This run uses the IHP SG13G2 PDK with a modified .lib file. The gates' delay, capacitance and power values were changed, so the results differ from those of the original IHP SG13G2. The other PDK files (.lef, .gds, wire RC) are unchanged.

**config.mk**
```make
export PLATFORM = ihp-sg13g2
export DESIGN_NAME = rs485_rx_deframer
export DESIGN_NICKNAME = d
export VERILOG_FILES = /design/src/rtl/rs485_rx_deframer.sv
export SDC_FILE = /design/constraint.sdc
export NUM_CORES = 1
export LEC_CHECK = 0
export BUFFER_PORTS_ARGS = -buffer_cell sg13g2_buf_2
export CAP_MARGIN = 10
export CORE_MARGIN = 20
export CORE_UTILIZATION = 40
export DETAILED_ROUTE_END_ITERATION = 10
export GPL_ROUTABILITY_DRIVEN = 0
export LIB_FILES = /design/modified/sg13g2_stdcell_typ_1p20V_25C.lib
export PLACE_DENSITY_LB_ADDON = 0.15
export SLEW_MARGIN = 20
export SYNTH_ARGS = -nofsm -noshare
export SYNTH_HDL_FRONTEND = slang
export SYNTH_SLANG_ARGS = --single-unit
```
**constraint.sdc**
```tcl
create_clock -name clk_sys -period 1.5 [get_ports clk_sys]
set_clock_uncertainty 0.1 [all_clocks]
set_input_delay 0.075 -clock clk_sys [delete_from_list [all_inputs] [get_ports clk_sys]]
set_output_delay 0.075 -clock clk_sys [all_outputs]
set_load 0.01 [all_outputs]
```
**src/rtl/rs485_rx_deframer.sv**
```systemverilog
// RS-485 return-line receiver: UART byte recovery, packet parse, commit FIFO.
// Optional inter-byte timeout (code 5) built when RS485_RX_TIMEOUT_EN is set.
module rs485_rx_deframer #(
  parameter int         BIT_DIV  = 100,
  parameter int         FIFO_AW  = 6,
  parameter int         MAX_LEN  = 32,
  parameter logic [7:0] HDR_BYTE = 8'hA5
) (
  input  logic               clk_sys,
  input  logic               rst_n,
  input  logic               rx_a,
  input  logic               cfg_en,
  output logic [7:0]         dout,
  output logic               dout_eop,
  output logic               dout_vld,
  input  logic               dout_rdy,
  output logic               pkt_ok,
  output logic               pkt_err,
  output logic [2:0]         err_code,
  output logic [FIFO_AW:0]   fifo_cnt
);

  localparam int PW    = FIFO_AW + 1;
  localparam int DEPTH = 1 << FIFO_AW;
  localparam int CW    = $clog2(BIT_DIV);
  localparam logic [CW-1:0] DIV_M1  = CW'(BIT_DIV - 1);
  localparam logic [CW-1:0] HALF_M1 = CW'(BIT_DIV / 2 - 1);

  typedef enum logic [1:0] {IDLE, START, DATA, STOP} bit_st_e;
  typedef enum logic [1:0] {S_HEAD, S_LEN, S_DATA, S_SUM} pkt_st_e;

  logic rx_s1_q, rx_s2_q, rx_p_q;
  logic fall;

  always_ff @(posedge clk_sys or negedge rst_n) begin
    if (!rst_n) begin
      rx_s1_q <= 1'b1;
      rx_s2_q <= 1'b1;
      rx_p_q  <= 1'b1;
    end else begin
      rx_s1_q <= rx_a;
      rx_s2_q <= rx_s1_q;
      rx_p_q  <= rx_s2_q;
    end
  end

  assign fall = rx_p_q & ~rx_s2_q;

  bit_st_e       bst_q, bst_d;
  logic [CW-1:0] bcnt_q, bcnt_d;
  logic [2:0]    bidx_q, bidx_d;
  logic [7:0]    shr_q, shr_d;
  logic          byte_vld_q, byte_vld_d;
  logic          ferr;
  logic          tick;

  always_comb begin
    bst_d      = bst_q;
    bcnt_d     = bcnt_q;
    bidx_d     = bidx_q;
    shr_d      = shr_q;
    byte_vld_d = 1'b0;
    ferr       = 1'b0;
    tick       = (bcnt_q == '0);
    if (!cfg_en) begin
      bst_d = IDLE;
    end else begin
      unique case (bst_q)
        IDLE: begin
          if (fall) begin
            bst_d  = START;
            bcnt_d = HALF_M1;
          end
        end
        START: begin
          if (!tick) begin
            bcnt_d = bcnt_q - 1'b1;
          end else if (rx_s2_q) begin
            bst_d = IDLE;
          end else begin
            bst_d  = DATA;
            bcnt_d = DIV_M1;
            bidx_d = 3'd0;
          end
        end
        DATA: begin
          if (!tick) begin
            bcnt_d = bcnt_q - 1'b1;
          end else begin
            shr_d  = {rx_s2_q, shr_q[7:1]};
            bcnt_d = DIV_M1;
            bidx_d = bidx_q + 3'd1;
            if (bidx_q == 3'd7) bst_d = STOP;
          end
        end
        STOP: begin
          if (!tick) begin
            bcnt_d = bcnt_q - 1'b1;
          end else begin
            bst_d      = IDLE;
            byte_vld_d = rx_s2_q;
            ferr       = ~rx_s2_q;
          end
        end
      endcase
    end
  end

  always_ff @(posedge clk_sys or negedge rst_n) begin
    if (!rst_n) begin
      bst_q      <= IDLE;
      bcnt_q     <= '0;
      bidx_q     <= '0;
      shr_q      <= '0;
      byte_vld_q <= 1'b0;
    end else begin
      bst_q      <= bst_d;
      bcnt_q     <= bcnt_d;
      bidx_q     <= bidx_d;
      shr_q      <= shr_d;
      byte_vld_q <= byte_vld_d;
    end
  end

  pkt_st_e       pst_q, pst_d;
  logic [7:0]    lcnt_q, lcnt_d;
  logic [7:0]    sum_q, sum_d;
  logic [PW-1:0] wr_tmp_q, wr_tmp_d;
  logic [PW-1:0] wr_cmt_q, wr_cmt_d;
  logic [PW-1:0] pub_q;
  logic [PW-1:0] rd_ptr_q, rd_ptr_d;
  logic          pkt_ok_q, pkt_ok_d;
  logic          pkt_err_q, pkt_err_d;
  logic [2:0]    err_code_q, err_code_d;
  logic          we;
  logic [8:0]    wdata;
  logic [PW-1:0] used;
  logic          full;
  logic          to_hit;

`ifdef RS485_RX_TIMEOUT_EN
  localparam int TW = $clog2(16 * BIT_DIV);
  localparam logic [TW-1:0] TO_HIT = TW'(16 * BIT_DIV - 2);
  logic [TW-1:0] to_cnt_q, to_cnt_d;
  logic          to_run;

  always_comb begin
    to_run   = cfg_en && (pst_q != S_HEAD) && !byte_vld_q;
    to_cnt_d = to_run ? to_cnt_q + 1'b1 : '0;
    to_hit   = to_run && (to_cnt_q == TO_HIT);
  end

  always_ff @(posedge clk_sys or negedge rst_n) begin
    if (!rst_n) to_cnt_q <= '0;
    else        to_cnt_q <= to_cnt_d;
  end
`else
  assign to_hit = 1'b0;
`endif

  always_comb begin
    pst_d      = pst_q;
    lcnt_d     = lcnt_q;
    sum_d      = sum_q;
    wr_tmp_d   = wr_tmp_q;
    wr_cmt_d   = wr_cmt_q;
    pkt_ok_d   = 1'b0;
    pkt_err_d  = 1'b0;
    err_code_d = err_code_q;
    we         = 1'b0;
    wdata      = {lcnt_q == 8'd1, shr_q};
    used       = wr_tmp_q - rd_ptr_q;
    full       = (used == PW'(DEPTH));
    if (!cfg_en) begin
      pst_d    = S_HEAD;
      wr_tmp_d = wr_cmt_q;
    end else if (ferr || to_hit) begin
      pkt_err_d  = 1'b1;
      err_code_d = ferr ? 3'd1 : 3'd5;
      pst_d      = S_HEAD;
      wr_tmp_d   = wr_cmt_q;
    end else if (byte_vld_q) begin
      unique case (pst_q)
        S_HEAD: begin
          if (shr_q == HDR_BYTE) pst_d = S_LEN;
        end
        S_LEN: begin
          if (shr_q == 8'd0 || shr_q > 8'(MAX_LEN)) begin
            pkt_err_d  = 1'b1;
            err_code_d = 3'd2;
            pst_d      = S_HEAD;
          end else begin
            sum_d  = shr_q;
            lcnt_d = shr_q;
            pst_d  = S_DATA;
          end
        end
        S_DATA: begin
          if (full) begin
            pkt_err_d  = 1'b1;
            err_code_d = 3'd4;
            pst_d      = S_HEAD;
            wr_tmp_d   = wr_cmt_q;
          end else begin
            we       = 1'b1;
            sum_d    = sum_q + shr_q;
            wr_tmp_d = wr_tmp_q + 1'b1;
            lcnt_d   = lcnt_q - 8'd1;
            if (lcnt_q == 8'd1) pst_d = S_SUM;
          end
        end
        S_SUM: begin
          pst_d = S_HEAD;
          if (shr_q == sum_q) begin
            wr_cmt_d = wr_tmp_q;
            pkt_ok_d = 1'b1;
          end else begin
            pkt_err_d  = 1'b1;
            err_code_d = 3'd3;
            wr_tmp_d   = wr_cmt_q;
          end
        end
      endcase
    end
  end

  assign dout_vld = (rd_ptr_q != pub_q);
  assign rd_ptr_d = rd_ptr_q + PW'(dout_vld & dout_rdy);

  always_ff @(posedge clk_sys or negedge rst_n) begin
    if (!rst_n) begin
      pst_q      <= S_HEAD;
      lcnt_q     <= '0;
      sum_q      <= '0;
      wr_tmp_q   <= '0;
      wr_cmt_q   <= '0;
      pub_q      <= '0;
      rd_ptr_q   <= '0;
      pkt_ok_q   <= 1'b0;
      pkt_err_q  <= 1'b0;
      err_code_q <= '0;
    end else begin
      pst_q      <= pst_d;
      lcnt_q     <= lcnt_d;
      sum_q      <= sum_d;
      wr_tmp_q   <= wr_tmp_d;
      wr_cmt_q   <= wr_cmt_d;
      pub_q      <= wr_cmt_q;
      rd_ptr_q   <= rd_ptr_d;
      pkt_ok_q   <= pkt_ok_d;
      pkt_err_q  <= pkt_err_d;
      err_code_q <= err_code_d;
    end
  end

  // Payload store; the published pointer lags commit so data shows after pkt_ok.
  logic [8:0] mem_q [DEPTH];
  logic [8:0] rdata;

  always_ff @(posedge clk_sys) begin
    if (we) mem_q[wr_tmp_q[FIFO_AW-1:0]] <= wdata;
  end

  assign rdata    = mem_q[rd_ptr_q[FIFO_AW-1:0]];
  assign dout     = dout_vld ? rdata[7:0] : 8'h00;
  assign dout_eop = dout_vld & rdata[8];
  assign pkt_ok   = pkt_ok_q;
  assign pkt_err  = pkt_err_q;
  assign err_code = err_code_q;
  assign fifo_cnt = pub_q - rd_ptr_q;

endmodule

```
**ihp-sg13g2_excerpts/config.mk**
```make
# Excerpt of ihp-sg13g2/config.mk
# A value set with ?= is a default, which the design's own settings replace.
export DONT_USE_CELLS += \
sg13g2_lgcp_1 \
sg13g2_sighold \
sg13g2_slgcp_1 \
sg13g2_dfrbp_2
export IO_PLACER_V ?= Metal2
export IO_PLACER_H ?= Metal3
export MIN_ROUTING_LAYER    ?= Metal2
export MAX_ROUTING_LAYER    ?= Metal5
```
**ihp-sg13g2_excerpts/tech.lef**
```lef
# Excerpt of ihp-sg13g2/lef/sg13g2_tech.lef
LAYER Metal1
  TYPE ROUTING ;
  DIRECTION HORIZONTAL ;
  PITCH 0.42 ;
  WIDTH 0.16 ;
END Metal1
LAYER Metal2
  TYPE ROUTING ;
  DIRECTION VERTICAL ;
  PITCH 0.48 ;
  WIDTH 0.20 ;
END Metal2
LAYER Metal3
  TYPE ROUTING ;
  DIRECTION HORIZONTAL ;
  PITCH 0.42 ;
  WIDTH 0.20 ;
END Metal3
LAYER Metal4
  TYPE ROUTING ;
  DIRECTION VERTICAL ;
  PITCH 0.48 ;
  WIDTH 0.20 ;
END Metal4
LAYER Metal5
  TYPE ROUTING ;
  DIRECTION HORIZONTAL ;
  PITCH 0.42 ;
  WIDTH 0.20 ;
END Metal5
# Excerpt of ihp-sg13g2/lef/sg13g2_stdcell.lef
SITE CoreSite
  CLASS CORE ;
  SIZE 0.48 BY 3.78 ;
END CoreSite
```
**ihp-sg13g2_excerpts/setRC.tcl**
```tcl
# Excerpt of ihp-sg13g2/setRC.tcl
# kohm/um and pF/um, for estimates until the routed wires are extracted.
set_layer_rc -layer Metal2 -resistance 2.53519E-03 -capacitance 1.69121E-04
set_layer_rc -layer Metal3 -resistance 1.54329E-03 -capacitance 1.82832E-04
set_layer_rc -layer Metal4 -resistance 6.31424E-04 -capacitance 1.66454E-04
set_layer_rc -layer Metal5 -resistance 6.84051E-04 -capacitance 8.57431E-05
set_wire_rc -signal -resistance 2.07259E-03 -capacitance 1.73072E-04
set_wire_rc -clock -resistance 2.48603E-03 -capacitance 1.44812E-04
```
**ihp-sg13g2_excerpts/modified/cells.lib**
```liberty
/* Modified .lib (not the original IHP SG13G2 values) */
/* Excerpt of the modified library that the flow read. Cells: for some kinds of gate, the type with
   the most instances after synthesis (run 1). It also covers part of the worst setup path after
   layout (run 1). Delay tables are given for some arcs of that path, cut to the rows and columns
   near its slews and loads. Further tables are examples, with their first few index points only.
   Everything else is left out. */
/* /design/modified/sg13g2_stdcell_typ_1p20V_25C.lib (modified) */
library (sg13g2_stdcell_typ_1p20V_25C) {
  delay_model : table_lookup;
  capacitive_load_unit (1,pf);
  leakage_power_unit : "1pW";
  time_unit : "1ns";
  voltage_unit : "1V";
  input_threshold_pct_fall : 50;
  input_threshold_pct_rise : 50;
  nom_voltage : 1.2;
  output_threshold_pct_fall : 50;
  output_threshold_pct_rise : 50;
  slew_lower_threshold_pct_fall : 20;
  slew_lower_threshold_pct_rise : 20;
  slew_upper_threshold_pct_fall : 80;
  slew_upper_threshold_pct_rise : 80;
  power_lut_template (POWER_7x7ds1) {
    variable_1 : input_transition_time;
    variable_2 : total_output_net_capacitance;
  }
  lu_table_template (TIMING_DELAY_7x7ds1) {
    variable_1 : input_net_transition;
    variable_2 : total_output_net_capacitance;
  }
  power_lut_template (passive_POWER_7x1ds1) {
    variable_1 : input_transition_time;
  }
  cell (sg13g2_a21oi_1) {
    area : 9.072;
    cell_leakage_power : 172.86;
    pin (Y) {
      direction : "output";
      function : "!((A1*A2)+B1)";
      timing () {
        related_pin : "A1";
        timing_sense : negative_unate;
        timing_type : combinational;
        cell_rise (TIMING_DELAY_7x7ds1) {
          index_1 ("0.0186, 0.0966");
          index_2 ("0.001, 0.0234");
          values ( \
            "0.0304916, 0.116157", \
            "0.0472211, 0.137255" \
          );
        }
      }
    }
    pin (A1) {
      direction : "input";
      capacitance : 0.00280295;
    }
    pin (A2) {
      direction : "input";
      capacitance : 0.00283603;
    }
    pin (B1) {
      direction : "input";
      capacitance : 0.00267681;
    }
  }
  cell (sg13g2_and2_1) {
    area : 9.072;
    cell_leakage_power : 276.596;
    pin (X) {
      direction : "output";
      function : "(A*B)";
    }
    pin (A) {
      direction : "input";
      capacitance : 0.00221203;
    }
    pin (B) {
      direction : "input";
      capacitance : 0.00220642;
    }
  }
  cell (sg13g2_and2_2) {
    area : 10.8864;
    pin (X) {
      direction : "output";
      function : "(A*B)";
      timing () {
        related_pin : "B";
        timing_sense : positive_unate;
        timing_type : combinational;
        cell_fall (TIMING_DELAY_7x7ds1) {
          index_1 ("0.0186, 0.0966, 0.174");
          index_2 ("0.001, 0.0468");
          values ( \
            "0.0663023, 0.123862", \
            "0.10159, 0.159922", \
            "0.126584, 0.186725" \
          );
        }
      }
    }
    pin (A) {
      direction : "input";
      capacitance : 0.00220862;
    }
    pin (B) {
      direction : "input";
      capacitance : 0.0022213;
    }
  }
  cell (sg13g2_buf_1) {
    area : 7.2576;
    cell_leakage_power : 123.555;
    pin (X) {
      direction : "output";
      function : "A";
      internal_power () {
        related_pin : "A";
        rise_power (POWER_7x7ds1) {
          index_1 ("0.0186, 0.0966");
          index_2 ("0.001, 0.0234, 0.039");
          values ( \
            "0.00720017, 0.00771677, 0.0077035", \
            "0.00685824, 0.00728168, 0.00737845" \
          );
        }
      }
    }
    pin (A) {
      direction : "input";
      capacitance : 0.00269343;
    }
  }
  cell (sg13g2_buf_2) {
    area : 9.072;
    pin (X) {
      direction : "output";
      function : "A";
      timing () {
        related_pin : "A";
        timing_sense : positive_unate;
        timing_type : combinational;
        cell_fall (TIMING_DELAY_7x7ds1) {
          index_1 ("0.0186, 0.0966, 0.174");
          index_2 ("0.001, 0.0468, 0.078");
          values ( \
            "0.0384601, 0.0772178, 0.0993548", \
            "0.0613171, 0.100894, 0.123084", \
            "0.0763447, 0.117121, 0.139408" \
          );
        }
      }
    }
    pin (A) {
      direction : "input";
      capacitance : 0.00311692;
    }
  }
  cell (sg13g2_buf_4) {
    area : 14.5152;
    pin (X) {
      direction : "output";
      function : "A";
      timing () {
        related_pin : "A";
        timing_sense : positive_unate;
        timing_type : combinational;
        cell_rise (TIMING_DELAY_7x7ds1) {
          index_1 ("0.0186, 0.0966");
          index_2 ("0.0936, 0.156");
          values ( \
            "0.0922774, 0.120011", \
            "0.119293, 0.146883" \
          );
        }
      }
    }
    pin (A) {
      direction : "input";
      capacitance : 0.00440556;
    }
  }
  cell (sg13g2_dfrbpq_1) {
    area : 48.9888;
    cell_leakage_power : 796.405;
    pin (Q) {
      direction : "output";
      function : "IQ";
    }
    pin (CLK) {
      direction : "input";
      capacitance : 0.00293586;
      internal_power () {
        rise_power (passive_POWER_7x1ds1) {
          index_1 ("0.0186, 0.0966");
          values ( \
            "0.0082851, 0.00799537" \
          );
        }
      }
    }
    pin (D) {
      direction : "input";
      capacitance : 0.0015048;
    }
    pin (RESET_B) {
      direction : "input";
      capacitance : 0.00539186;
    }
    ff (IQ,IQN) {
      clear : "RESET_B'";
      clocked_on : "CLK";
      next_state : "D";
    }
  }
  cell (sg13g2_dfrbpq_2) {
    area : 50.8032;
    pin (Q) {
      direction : "output";
      function : "IQ";
      timing () {
        related_pin : "CLK";
        timing_sense : non_unate;
        timing_type : rising_edge;
        cell_rise (TIMING_DELAY_7x7ds1) {
          index_1 ("0.0186, 0.0966, 0.174");
          index_2 ("0.001, 0.0468, 0.078");
          values ( \
            "0.127284, 0.181826, 0.214931", \
            "0.155821, 0.210357, 0.243436", \
            "0.175343, 0.229867, 0.262915" \
          );
        }
      }
    }
    pin (CLK) {
      direction : "input";
      capacitance : 0.0029458;
    }
    pin (D) {
      direction : "input";
      capacitance : 0.00150868;
    }
    pin (RESET_B) {
      direction : "input";
      capacitance : 0.00543856;
    }
    ff (IQ,IQN) {
      clear : "RESET_B'";
      clocked_on : "CLK";
      next_state : "D";
    }
  }
  cell (sg13g2_inv_1) {
    area : 5.4432;
    cell_leakage_power : 110.256;
    pin (Y) {
      direction : "output";
      function : "!(A)";
      timing () {
        related_pin : "A";
        timing_sense : negative_unate;
        timing_type : combinational;
        cell_rise (TIMING_DELAY_7x7ds1) {
          index_1 ("0.0186, 0.0966, 0.174");
          index_2 ("0.001, 0.0234");
          values ( \
            "0.0172743, 0.0713134", \
            "0.0334601, 0.106998", \
            "0.0415458, 0.135265" \
          );
        }
      }
    }
    pin (A) {
      direction : "input";
      capacitance : 0.0026954;
    }
  }
  cell (sg13g2_mux2_1) {
    area : 18.144;
    cell_leakage_power : 371.972;
    pin (X) {
      direction : "output";
      function : "(!S*A0)+(S*A1)";
      internal_power () {
        related_pin : "S";
        rise_power (POWER_7x7ds1) {
          index_1 ("0.0186, 0.0966, 0.174");
          index_2 ("0.001, 0.0234");
          values ( \
            "0.0084414, 0.00879535", \
            "0.00835645, 0.00869246", \
            "0.00832743, 0.0085976" \
          );
        }
      }
    }
    pin (A0) {
      direction : "input";
      capacitance : 0.00261372;
    }
    pin (A1) {
      direction : "input";
      capacitance : 0.00271153;
    }
    pin (S) {
      direction : "input";
      capacitance : 0.00474729;
    }
  }
  cell (sg13g2_mux4_1) {
    area : 38.1024;
    pin (X) {
      direction : "output";
      function : "(A0*(!S0*!S1))+(A1*(S0*!S1))+(A2*(!S0*S1))+(A3*(S0*S1))";
      timing () {
        related_pin : "A0";
        timing_sense : positive_unate;
        timing_type : combinational;
        cell_fall (TIMING_DELAY_7x7ds1) {
          index_1 ("0.0186, 0.0966, 0.174");
          index_2 ("0.039, 0.0648");
          values ( \
            "0.223104, 0.27109", \
            "0.248582, 0.296822", \
            "0.269042, 0.317323" \
          );
        }
      }
    }
    pin (A0) {
      direction : "input";
      capacitance : 0.00261546;
    }
    pin (A1) {
      direction : "input";
      capacitance : 0.00259416;
    }
    pin (A2) {
      direction : "input";
      capacitance : 0.00261419;
    }
    pin (A3) {
      direction : "input";
      capacitance : 0.00267224;
    }
    pin (S0) {
      direction : "input";
      capacitance : 0.00775385;
    }
    pin (S1) {
      direction : "input";
      capacitance : 0.00471697;
    }
  }
  cell (sg13g2_nand2_2) {
    area : 10.8864;
    cell_leakage_power : 321.19;
    pin (Y) {
      direction : "output";
      function : "!(A*B)";
      timing () {
        related_pin : "A";
        timing_sense : negative_unate;
        timing_type : combinational;
        cell_rise (TIMING_DELAY_7x7ds1) {
          index_1 ("0.0186, 0.0966, 0.174");
          index_2 ("0.001, 0.0468");
          values ( \
            "0.0104268, 0.0442135", \
            "0.0198757, 0.0659695", \
            "0.0244411, 0.0831111" \
          );
        }
      }
    }
    pin (A) {
      direction : "input";
      capacitance : 0.0062067;
    }
    pin (B) {
      direction : "input";
      capacitance : 0.00634157;
    }
  }
  cell (sg13g2_nor2_1) {
    area : 7.2576;
    cell_leakage_power : 88.7281;
    pin (Y) {
      direction : "output";
      function : "!(A+B)";
      timing () {
        related_pin : "A";
        timing_sense : negative_unate;
        timing_type : combinational;
        cell_rise (TIMING_DELAY_7x7ds1) {
          index_1 ("0.0186, 0.0966");
          index_2 ("0.001, 0.0234");
          values ( \
            "0.0352362, 0.14525", \
            "0.0551129, 0.171394" \
          );
        }
      }
    }
    pin (A) {
      direction : "input";
      capacitance : 0.00361841;
    }
    pin (B) {
      direction : "input";
      capacitance : 0.00347368;
    }
  }
  cell (sg13g2_o21ai_1) {
    area : 9.072;
    cell_leakage_power : 132.972;
    pin (Y) {
      direction : "output";
      function : "!((A1+A2)*B1)";
      timing () {
        related_pin : "A1";
        timing_sense : negative_unate;
        timing_type : combinational;
        cell_rise (TIMING_DELAY_7x7ds1) {
          index_1 ("0.0186, 0.0966");
          index_2 ("0.001, 0.0234, 0.039");
          values ( \
            "0.0447838, 0.14983, 0.221759", \
            "0.0638834, 0.171541, 0.24366" \
          );
        }
      }
    }
    pin (A1) {
      direction : "input";
      capacitance : 0.00337155;
    }
    pin (A2) {
      direction : "input";
      capacitance : 0.0033406;
    }
    pin (B1) {
      direction : "input";
      capacitance : 0.00320963;
    }
  }
  cell (sg13g2_or2_1) {
    area : 9.072;
    cell_leakage_power : 119.491;
    pin (X) {
      direction : "output";
      function : "(A+B)";
      timing () {
        related_pin : "A";
        timing_sense : positive_unate;
        timing_type : combinational;
        cell_rise (TIMING_DELAY_7x7ds1) {
          index_1 ("0.0186, 0.0966, 0.174");
          index_2 ("0.001, 0.0234");
          values ( \
            "0.028747, 0.0623939", \
            "0.0477005, 0.0816143", \
            "0.0599235, 0.0942806" \
          );
        }
      }
    }
    pin (A) {
      direction : "input";
      capacitance : 0.00199969;
    }
    pin (B) {
      direction : "input";
      capacitance : 0.00186067;
    }
  }
  cell (sg13g2_tiehi) {
    area : 7.2576;
    cell_leakage_power : 69.0987;
    pin (L_HI) {
      direction : "output";
      function : "1";
    }
  }
  cell (sg13g2_xor2_1) {
    area : 14.5152;
    cell_leakage_power : 327.126;
    pin (X) {
      direction : "output";
      function : "(A^B)";
      timing () {
        related_pin : "A";
        timing_sense : non_unate;
        timing_type : combinational;
        cell_rise (TIMING_DELAY_7x7ds1) {
          index_1 ("0.0186, 0.0966");
          index_2 ("0.001, 0.0234");
          values ( \
            "0.0428701, 0.139187", \
            "0.0637579, 0.16335" \
          );
        }
      }
    }
    pin (A) {
      direction : "input";
      capacitance : 0.00672197;
    }
    pin (B) {
      direction : "input";
      capacitance : 0.00600866;
    }
  }
}
```
Results with the modified .lib:
# [Word level (Yosys, flattened, before mapping)]
# Memories as Yosys holds them, arrays and structs flattened.
# Index checks and enable logic that the tools add are counted.
# Widths: inputs -> output; s select.
[word_totals] output_inout_bits=22 input_bits=5 regBits=75 word_cells=152 ram_bits=576 n_memories=1
[memory_table] memory="mem_q" words=64 width=9 read_ports=1 rd_clocked_by_memory_dff=0 write_ports=1 line="257" text="logic [8:0] mem_q [DEPTH];"
[classes] n_eq_ne=32 mux=69 magnitude_cmp=1 n_reduce_logical=18 addsub=8 n_bitwise=5
[op_table] op="$mux 7" count=10
[op_table] op="$mux 8" count=4
[op_table] op="$pmux 8 s2" count=2
[op_table] op="$mux 2" count=14
[op_table] op="$pmux 7 s4" count=1
[op_table] op="$ne 3x3->1 const B" count=9
[op_table] op="$mux 1" count=24
[op_table] op="$mux 3" count=8
[op_table] op="$pmux 2 s4" count=2
[op_table] op="$ne 2x2->1 const B" count=7
[op_table] op="$pmux 7 s2" count=1
[op_table] op="$sub 7x7->7" count=2
[op_table] op="$reduce_and 6->1" count=2
[op_table] op="$reduce_and 5->1" count=2
[op_table] op="$pmux 3 s3" count=1
[op_table] op="$add 8x8->8" count=1
[op_table] op="$eq 2x2->1 const B" count=4
[op_table] op="$eq 8x1->1 const B" count=1
[op_table] op="$eq 8x8->1" count=1
[op_table] op="$eq 8x8->1 const B" count=1
[op_table] op="$gt 8x6->1 const B" count=1
[op_table] op="$logic_not 8->1" count=1
[op_table] op="$reduce_and 4->1" count=2
[op_table] op="$sub 8x1->8 const B" count=1
[op_table] op="23 further kinds" count=31

# [Logic depth before layout (Yosys ltp)]
# Gate-level depths: netlist (run 1).
[depth] ltp_word=9 mapped_depth=12 ltp_nobuf=7

# [Worst setup path before layout (run 1)]
# OpenSTA, ideal clock, no wires.
[synth_path] path_kind="register to output" startpoint="register rd_ptr_q[2]" endpoint="output port dout[0]" slack_ns=0.353 path_buffers=2 arrival_time_ns=0.972 required_ns=1.325 path_stages_with_launch=7 path_cell_list="dfrbpq_1 -> buf_8 -> buf_1 -> mux4_1 -> mux4_1 -> mux4_1 -> and2_1"
[synth_via] elab_chain_cells=2 word_cells_on_any_way=3 cone_classes="1 x eq/ne; 1 x mux; 1 x memory"
[synth_rtl] item="start: declaration" line="131" text="logic [PW-1:0] rd_ptr_q, rd_ptr_d;"
[synth_rtl] item="start signal: assignment" line="249" text="rd_ptr_q <= rd_ptr_d;"
[synth_rtl] item="$mem_v2 64x9 or $ne 7x7->1 (tied branches)"
[synth_rtl] item="$mux 8 (*)" line="265" text="assign dout = dout_vld ? rdata[7:0] : 8'h00;"
[synth_rtl] item="end: declaration" line="13" text="output logic [7:0] dout,"
# Mark *: on every way between the ends. The rest lies on a longest branch, timed or not.

# [Final worst setup path (run 1)]
[layout_path] startpoint="register rd_ptr_q[2]" endpoint="output port dout[1]"
# Same word-level chain as after synthesis.

# [Cells and area after synthesis (run 1), for the excerpt's cell types]
[synth_cell_usage] lib_cell="dfrbpq_1" count=651 total_area_um2=31891.7
[synth_cell_usage] lib_cell="mux2_1" count=596 total_area_um2=10813.8
[synth_cell_usage] lib_cell="mux4_1" count=182 total_area_um2=6934.6
[synth_cell_usage] lib_cell="buf_1" count=108 total_area_um2=783.8
[synth_cell_usage] lib_cell="o21ai_1" count=67 total_area_um2=607.8
[synth_cell_usage] lib_cell="nand2_2" count=59 total_area_um2=642.3
[synth_cell_usage] lib_cell="a21oi_1" count=53 total_area_um2=480.8
[synth_cell_usage] lib_cell="buf_2" count=49 total_area_um2=444.5
[synth_cell_usage] lib_cell="inv_1" count=42 total_area_um2=228.6
[synth_cell_usage] lib_cell="nor2_1" count=39 total_area_um2=283.0
[synth_cell_usage] lib_cell="buf_4" count=31 total_area_um2=450.0
[synth_cell_usage] lib_cell="and2_1" count=24 total_area_um2=217.7
[synth_cell_usage] lib_cell="xor2_1" count=23 total_area_um2=333.8
[synth_cell_usage] lib_cell="or2_1" count=5 total_area_um2=45.4
[synth_cell_usage] lib_cell="tiehi" count=1 total_area_um2=7.3
[synth_cell_usage] lib_cell="types not in the excerpt (23)" count=325 total_area_um2=4451.7
[synth_cell_usage] lib_cell="all cells" count=2255 total_area_um2=58617.0

# [Cell delays on the worst setup path of the routed design (run 1)]
# Loads are pin plus wire capacitance. Wire resistance can move a delay away from a plain table lookup.
[layout_path_start] path_kind="register to output" launch_clk_at_ns=0.2157
[layout_path_arcs] lib_cell="dfrbpq_2" arc="CLK -> Q" edges="rise -> rise" wire_delay_in_ns=0.0000 input_slew_ns=0.0153 fanout=3 load_pF=0.0336 cell_delay_ns=0.1644
[layout_path_arcs] lib_cell="buf_8" arc="A -> X" edges="rise -> rise" wire_delay_in_ns=0.0004 input_slew_ns=0.0599 fanout=8 load_pF=0.1004 cell_delay_ns=0.0712
[layout_path_arcs] lib_cell="buf_4" arc="A -> X" edges="rise -> rise" wire_delay_in_ns=0.0011 input_slew_ns=0.0395 fanout=8 load_pF=0.0985 cell_delay_ns=0.0997
[layout_path_arcs] lib_cell="mux4_1" arc="S0 -> X" edges="rise -> fall" wire_delay_in_ns=0.0041 input_slew_ns=0.0694 fanout=1 load_pF=0.0112 cell_delay_ns=0.2060
[layout_path_arcs] lib_cell="mux4_1" arc="A0 -> X" edges="fall -> fall" wire_delay_in_ns=0.0002 input_slew_ns=0.0500 fanout=1 load_pF=0.0392 cell_delay_ns=0.2327
[layout_path_arcs] lib_cell="mux4_1" arc="A3 -> X" edges="fall -> fall" wire_delay_in_ns=0.0022 input_slew_ns=0.1139 fanout=1 load_pF=0.0030 cell_delay_ns=0.1721
[layout_path_arcs] lib_cell="and2_2" arc="B -> X" edges="fall -> fall" wire_delay_in_ns=0.0000 input_slew_ns=0.0306 fanout=1 load_pF=0.0197 cell_delay_ns=0.0950
[layout_path_arcs] lib_cell="buf_2" arc="A -> X" edges="fall -> fall" wire_delay_in_ns=0.0007 input_slew_ns=0.0418 fanout=1 load_pF=0.0169 cell_delay_ns=0.0586
[layout_capture] arrival_time_ns=1.3246 required_ns=1.3250 slack_ns=0.0004

Results with the modified .lib:
==> results of run 1 <==
timing repair:
item                                   4_1_cts  5_1_grt
endpoints found under the hold margin       54        0
setup endpoints to repair                   97      138
setup buffers                                8        8
resized for setup                           64       28
hold buffers                                 5        0
pin swaps                                    4        3
sequential cells by signal, summed over array words and instances (netlist names):
name        cells
bcnt_q          7
bidx_q          3
bst_q           2
byte_vld_q      1
err_code        3
lcnt_q          8
mem_q         576
pkt_err         1
pkt_ok          1
pst_q           2
pub_q           7
rd_ptr_q        7
rx_p_q          1
rx_s1_q         1
rx_s2_q         1
shr_q           8
sum_q           8
wr_cmt_q        7
wr_tmp_q        7
logic make-up (layout without fill, tap and decap cells):
family,after synthesis,count (layout),share of synthesized area
flops,651,651,0.5441
xor+xnor,35,35,0.008667
simple gates,309,309,0.05076
mux,778,778,0.3028
other cells,1,576,0.0001238
compound gates,173,173,0.02995
buf+inv,308,548,0.06364
worst register-to-register path, stage by stage, from the launching register on:
cell,delay (ns)
dfrbpq_1,0.21
xor2_1,0.09
nor4_2,0.22
nand2_1,0.11
nor3_1,0.16
buf_1,0.17
mux2_1,0.16
power groups by stage:
stage	Combinational, W	Clock [W]	Sequential [W]
final	0.0104	0.0198	0.0180
after floorplan	0.00746	0	0.0179
after global placement	0.00954	0	0.0181
after global routing	0.0109	0.0206	0.0180
after CTS	0.0102	0.0200	0.0180
after detailed placement	0.00956	0	0.0181
area by class of cell:
class | instances | area, µm²
repair buffers | 391 | 4552
inverters | 43 | 235.9
fillers | 7850 | 75520
tie cells | 576 | 4180
clock buffers | 114 | 5171
flip-flops and latches | 651 | 31900
multi-input cells | 1295 | 23050
worst paths after layout:
| path | endpoint | slack, ns | cells after the start |
|---|---|---|---|
| worst max register to register | wr_cmt_q[6]$_DFFE_PN0P_ | 0.19 | 6 |
| worst max-delay path | dout[1] | 0.0004 | 7 |
| worst min register to register | rx_s2_q$_DFF_PN1_ | 0.04 | 0 |
| max in group asynchronous | rx_s1_q$_DFF_PN1_ | 0.76 | 5 |
| worst min-delay path | rx_s2_q$_DFF_PN1_ | 0.04 | 0 |
| min in group asynchronous | sum_q[6]$_DFFE_PN0P_ | 0.23 | 3 |
stage by stage:
stage          hold WS (ns)  setup slack [ns]
2_1_floorplan       0.01481            0.3534
3_3_place_gp        0.04214          -0.08735
3_5_place_dp        0.04038           -0.1377
4_1_cts             0.04380          -0.09087
5_1_grt             0.04883           -0.1141
6_report            0.04249         0.0003546
layer usage:
metal | global-route usage | vias to the layer above | wire length [µm]
Metal5 | 0 | - | 13
Metal4 | 0.001145 | 4 | 1583
Metal3 | 0.1404 | 234 | 53150
Metal2 | 0.1937 | 8929 | 59520
Metal1 | - | 9912 | -
Yosys cell counts:
master	count	area (µm²)
xor2_1	23	333.8
inv_1	42	228.6
buf_8	77	1816
or3_1	4	50.80
a221oi_1	15	217.7
nor4_1	9	97.98
tiehi	1	7.258
nor2b_1	12	108.9
a21o_1	14	177.8
and4_1	4	58.06
nand2b_1	19	172.4
mux2_1	596	10810
a21o_2	1	14.52
nand3_1	19	172.4
a21oi_2	2	29.03
nand2_2	59	642.3
nand4_1	1	10.89
xnor2_1	12	174.2
nand2_1	56	406.4
and2_1	24	217.7
inv_2	1	7.258
mux4_1	182	6935
nand3b_1	7	88.91
and3_1	4	50.80
or4_1	2	29.03
nor2_2	5	54.43
buf_4	31	450.0
nor2_1	39	283.0
o21ai_1	67	607.8
a21oi_1	53	480.8
nor3_2	3	48.99
nor4_2	8	174.2
buf_2	49	444.5
or2_1	5	45.36
nor3_1	29	263.1
a22oi_1	21	227.8
buf_1	108	783.8
dfrbpq_1	651	31890
==> metrics.cfg, run 1 <==
[clock_network]
cts_buffer_depth=3
h-tree-depth=4
numCtsBuffers=99
cts.clk_slew.worst_paths_ns=0.02
clk-insertion-delay-late_ns=0.22
root_buffer=buf_16
cts_tree=done
numClockSinks=651

[final_layout]
final_nets=3062
final_cells=3070
layout_common_cells=dfrbpq_1 (648), mux2_1 (593), tiehi (576)
stdcell_area_mm2=0.06909
antenna_cells=0
final_common_cell=dfrbpq_1
syn_to_final_growth_pct=17.86
final_util=0.4778
drive_gt1_frac=0.1313

[sta]
worstMarginPinSlew_ns=0.2464
tns_ns=0
min_period_ns=1.500
slew_viol_final=0
slew_headroom=0.9017
fin_crit_sh=0.9998
rsz0062_at_grt=true
fmax_ghz=0.6668
drv_fanout=1
setup_violations=0
hold_viol=0

[run_status]
status=finished with violations
violations=max-fanout violations

[global_routing]
gr-total-overflow=0
grt_pass1_vias=20893
grt_pass1_wl_mm=167.9
grt_max_degree=17
grt.total_usage=0.08259
antenna_found_initial=0

[floorplanning]
dieArea_mm2=0.1788
rows=100
io_pins=27
die_w_um=422.8
die_h_um=422.8
core_area_mm2=0.1446
start_util=0.4054
tapCellCount=0

[drt]
wirelength_mm=114.3
ant_nets=0
initialDrtViolationCount=851
num_vias=19079
remaining_drc_errors=0
first_pass_iters=6
vias_per_cell=6.215
avgRoutedWirePerCell_um=37.22

[setup_path]
crit_slowest_cell=mux4_1
worstPathMaxFanout=8
critical-path-max-stage-delay_ns=0.23
cp.buffers_inverters=3
critPathLaunch=rd_ptr_q[2]$_DFF_PN0_
r2r-start=sum_q[3]$_DFFE_PN0P_
critPathLaunchType=flop
arrival_ns=1.32
crit_top_cell=mux4_1
cp_cell_sequence=buf_8 > buf_4 > mux4_1 > mux4_1 > mux4_1 > and2_2 > buf_2
crit_type=reg2out
cpLargestDelayFamily=multiplexers
critPathRequiredTime_ns=1.32
critPathCaptureType=primary output

[power]
swShare=0.2045
power_leakage_nw=6384
switchingPower_w=0.009860
pwr-share-seq=0.373
clockPowerShare=0.412
power.internal_w=0.03834
finalPower_w=0.04820
power.ir.vdd_worst_mv=23.26
pwr-share-comb=0.216
power_density_mw_per_mm2=697.7

[place]
dp_hpwl_mm=85.62
placed_cell_area_mm2=0.06318
io_buffer_count=26
dp.cells=2936

[hold_path]
hp-start=rx_s1_q$_DFF_PN1_
hold_path_class=reg2reg

[synth]
syn-cell-area_mm2=0.05862
syn_area_per_cell_um2=25.99
ys_ff_latch=651
synth_cell_types=38
ys_seq_area_frac=0.5441
yosysWarnings=1
syn_inst=2255

[run]
drv_cap=0

No activity file was read; power rests on OpenSTA's default activity.
==> run 2, diff against run 1 <==
ABC_AREA = 1   (was default)
CTS_CLUSTER_SIZE = 6   (was default)
SLEW_MARGIN = default   (was 20)
Results with the modified .lib:
==> metrics.cfg, run 2 <==
[clock_network]
numCtsBuffers=126  ; +27%
cts.clk_slew.worst_paths_ns=0.01  ; about the same
root_buffer=buf_16
cts_buffer_depth=3  ; unchanged
clk-insertion-delay-late_ns=0.24  ; +0.02 ns
cts_tree=done
h-tree-depth=4  ; unchanged
numClockSinks=651  ; unchanged

[synth]
synth_common_cells=nand2_1 (1148), dfrbpq_1 (651), nand4_1 (511), nand3_1 (436), o21ai_1 (350)
synth.most_common_cell=nand2_1
synth_top_area_frac=0.4694  ; -0.07465
syn-cell-area_mm2=0.06794  ; +16%
synth_cell_types=32  ; -16%
yosysWarnings=1  ; unchanged
dominantRegCellSynth=dfrbpq_1
ys_seq_area_frac=0.4694  ; -0.07465
synth_area_leaders=dfrbpq_1 (47%), nand2_1 (12%), nand4_1 (8.2%)
ys_ff_latch=651  ; unchanged
yosysTopAreaCell=dfrbpq_1
syn_inst=4597  ; +100%
syn_area_per_cell_um2=14.78  ; -43%

[floorplanning]
die_h_um=452.1  ; +6.9%
start_util=0.4041  ; -0.001274
io_pins=27  ; unchanged
rows=108  ; +8.0%
core_area_mm2=0.1681  ; +16%
tapCellCount=0  ; unchanged
dieArea_mm2=0.2044  ; +14%
die_w_um=452.1  ; +6.9%

[setup_path]
worstPathMaxFanout=7  ; -1
critPathRequiredTime_ns=1.32  ; about the same
crit_slowest_cell=dfrbpq_2
arrival_ns=1.25  ; -0.07 ns
cp.buffers_inverters=7  ; +4
r2r-start=bcnt_q[0]$_DFFE_PN0P_
cp_cell_sequence=buf_8 > buf_2 > buf_8 > buf_4 > nor2_1 > o21ai_1 > o21ai_1 > inv_1 > a22oi_1 > nand2b_2 > nand3_1 > nand3_1 > inv_1 > buf_2
r2r_slack_ns=0.16  ; -0.03 ns
critical-path-max-stage-delay_ns=0.19  ; -0.04 ns
critPathLaunchType=flop
cpLargestDelayFamily=buffers and inverters
critPathLaunch=rd_ptr_q[2]$_DFF_PN0_
crit_type=reg2out
critPathCaptureType=primary output

[final_layout]
final_nets=5600  ; +83%
final_common_cell=nand2_1
fill_cells=10275  ; +31%
syn_to_final_growth_pct=16.01
drive_gt1_frac=0.1093  ; -0.02193
layout_common_cells=nand2_1 (1147), dfrbpq_1 (648), tiehi (576)
antenna_cells=0  ; unchanged
largest_reg_flops=576  ; unchanged
final_cells=5597  ; +82%

[sta]
worstMarginPinSlew_ns=0.3579  ; +0.1115 ns
min_period_ns=1.424  ; -0.07516 ns
fin_crit_sh=0.9497  ; -0.05010
slew_viol_final=0  ; unchanged
holdWs_ns=0.04240  ; -0.00009530 ns
rsz0062_at_grt=true
drv_fanout=1  ; unchanged
setup_violations=0  ; unchanged
fmax_ghz=0.7020  ; +5.3%
slew_headroom=0.8573  ; -0.04449
hold_viol=0  ; unchanged

[hold_path]
hold_path_class=reg2reg
hp-start=rx_s1_q$_DFF_PN1_

[global_routing]
grt_max_degree=17  ; unchanged
grt_pass1_wl_mm=244.7  ; +46%
gr-total-overflow=0  ; unchanged
grt_pass1_vias=33697  ; +61%
grt.total_usage=0.1029  ; +0.02034
antenna_found_initial=0  ; unchanged

[power]
power_leakage_nw=7418  ; +16%
power.ir.vdd_worst_mv=27.75  ; +19%
power_density_mw_per_mm2=695.2  ; -0.36%
finalPower_w=0.05479  ; +14%

[run_status]
status=finished with violations
violations=max-fanout violations

[drt]
remaining_drc_errors=0  ; unchanged
first_pass_iters=5  ; -1
avgRoutedWirePerCell_um=29.38  ; -21%
initialDrtViolationCount=1675  ; +97%
num_vias=33225  ; +74%
ant_nets=0  ; unchanged
vias_per_cell=5.936  ; -4.5%
wirelength_mm=164.4  ; +44%

[run]
drv_cap=0  ; unchanged

[place]
dp_hpwl_mm=127.0  ; +48%
io_buffer_count=26  ; unchanged
dp.cells=5449  ; +86%

-- run 2: cell count changes after synthesis, moves of 24 or more --
cell,change
mux4_1,-182
a21oi_1,+164
nand3_1,+417
buf_16,+24
buf_2,+107
nand2_2,+146
nand4_1,+510
inv_1,+269
o21ai_1,+283
mux2_1,-596
nor3_1,-27
nand2_1,+1092
buf_1,+87
nand2b_1,+116
-- run 2: where the power goes --
group          internal (W)  switching (W)
Clock                0.0158        0.00647
Combinational       0.00563        0.00883
Sequential           0.0179       0.000157
-- run 2: what timing repair did --
item	4_1_cts	5_1_grt
hold buffers	5	0
resized for setup	63	63
setup buffers	3	10
setup endpoints to repair	11	18
pin swaps	10	34
hold endpoints to repair	67	0
-- run 2: path summary, 6_finish.rpt --
check / depth (start not counted) / endpoint
setup / recovery: 14 / dout[5]
hold / removal: 0 / rx_s2_q$_DFF_PN1_
setup reg to reg: 19 / mem_q[59][0]$_DFFE_PP_
hold reg to reg: 0 / rx_s2_q$_DFF_PN1_
max in group asynchronous: 5 / rd_ptr_q[0]$_DFF_PN0_
min in group asynchronous: 3 / pub_q[3]$_DFF_PN0_
-- run 2: routing by layer --
metal | part of all wire | wire [µm] | track usage
Metal3 | 0.47 | 77030 | 0.1769
Metal5 | 0.00014 | 23 | 0
Metal2 | 0.50 | 83010 | 0.2388
Metal4 | 0.027 | 4377 | 0.001426
-- run 2: logic make-up (layout without fill, tap and decap cells) --
logic type,Yosys count,in the layout,synth area share
other,1,576,0.0001068
AO/OA/AOI/OAI,588,588,0.07939
XOR/XNOR,30,30,0.006410
buffers and inverters,819,1244,0.1207
flip-flops,651,651,0.4694
AND/OR/NAND/NOR,2508,2508,0.3239
-- run 2: layout make-up --
class | instances | area, µm² | share of cell area
Clock buffer | 130 | 5875 | 0.07454
Inverter | 329 | 1896 | 0.02406
Tie cell | 576 | 4180 | 0.05304
Sequential cell | 651 | 31900 | 0.4047
Multi-Input combinational cell | 3126 | 27920 | 0.3542
Timing Repair Buffer | 785 | 7051 | 0.08946
-- run 2: metrics by stage --
| step | area (µm²) | setup slack, ns | TNS, ns | util |
|---|---|---|---|---|
| floorplan | 72110 | 0.4174 | 0 | - |
| global placement | 72140 | 0.1573 | 0 | 0.4291 |
| detailed placement | 72140 | 0.1495 | 0 | 0.4291 |
| CTS | 78340 | -0.02415 | -0.02415 | 0.4660 |
| global route | 78820 | -0.1070 | -0.7605 | 0.4688 |
| finish | 78820 | 0.07551 | 0 | 0.4688 |
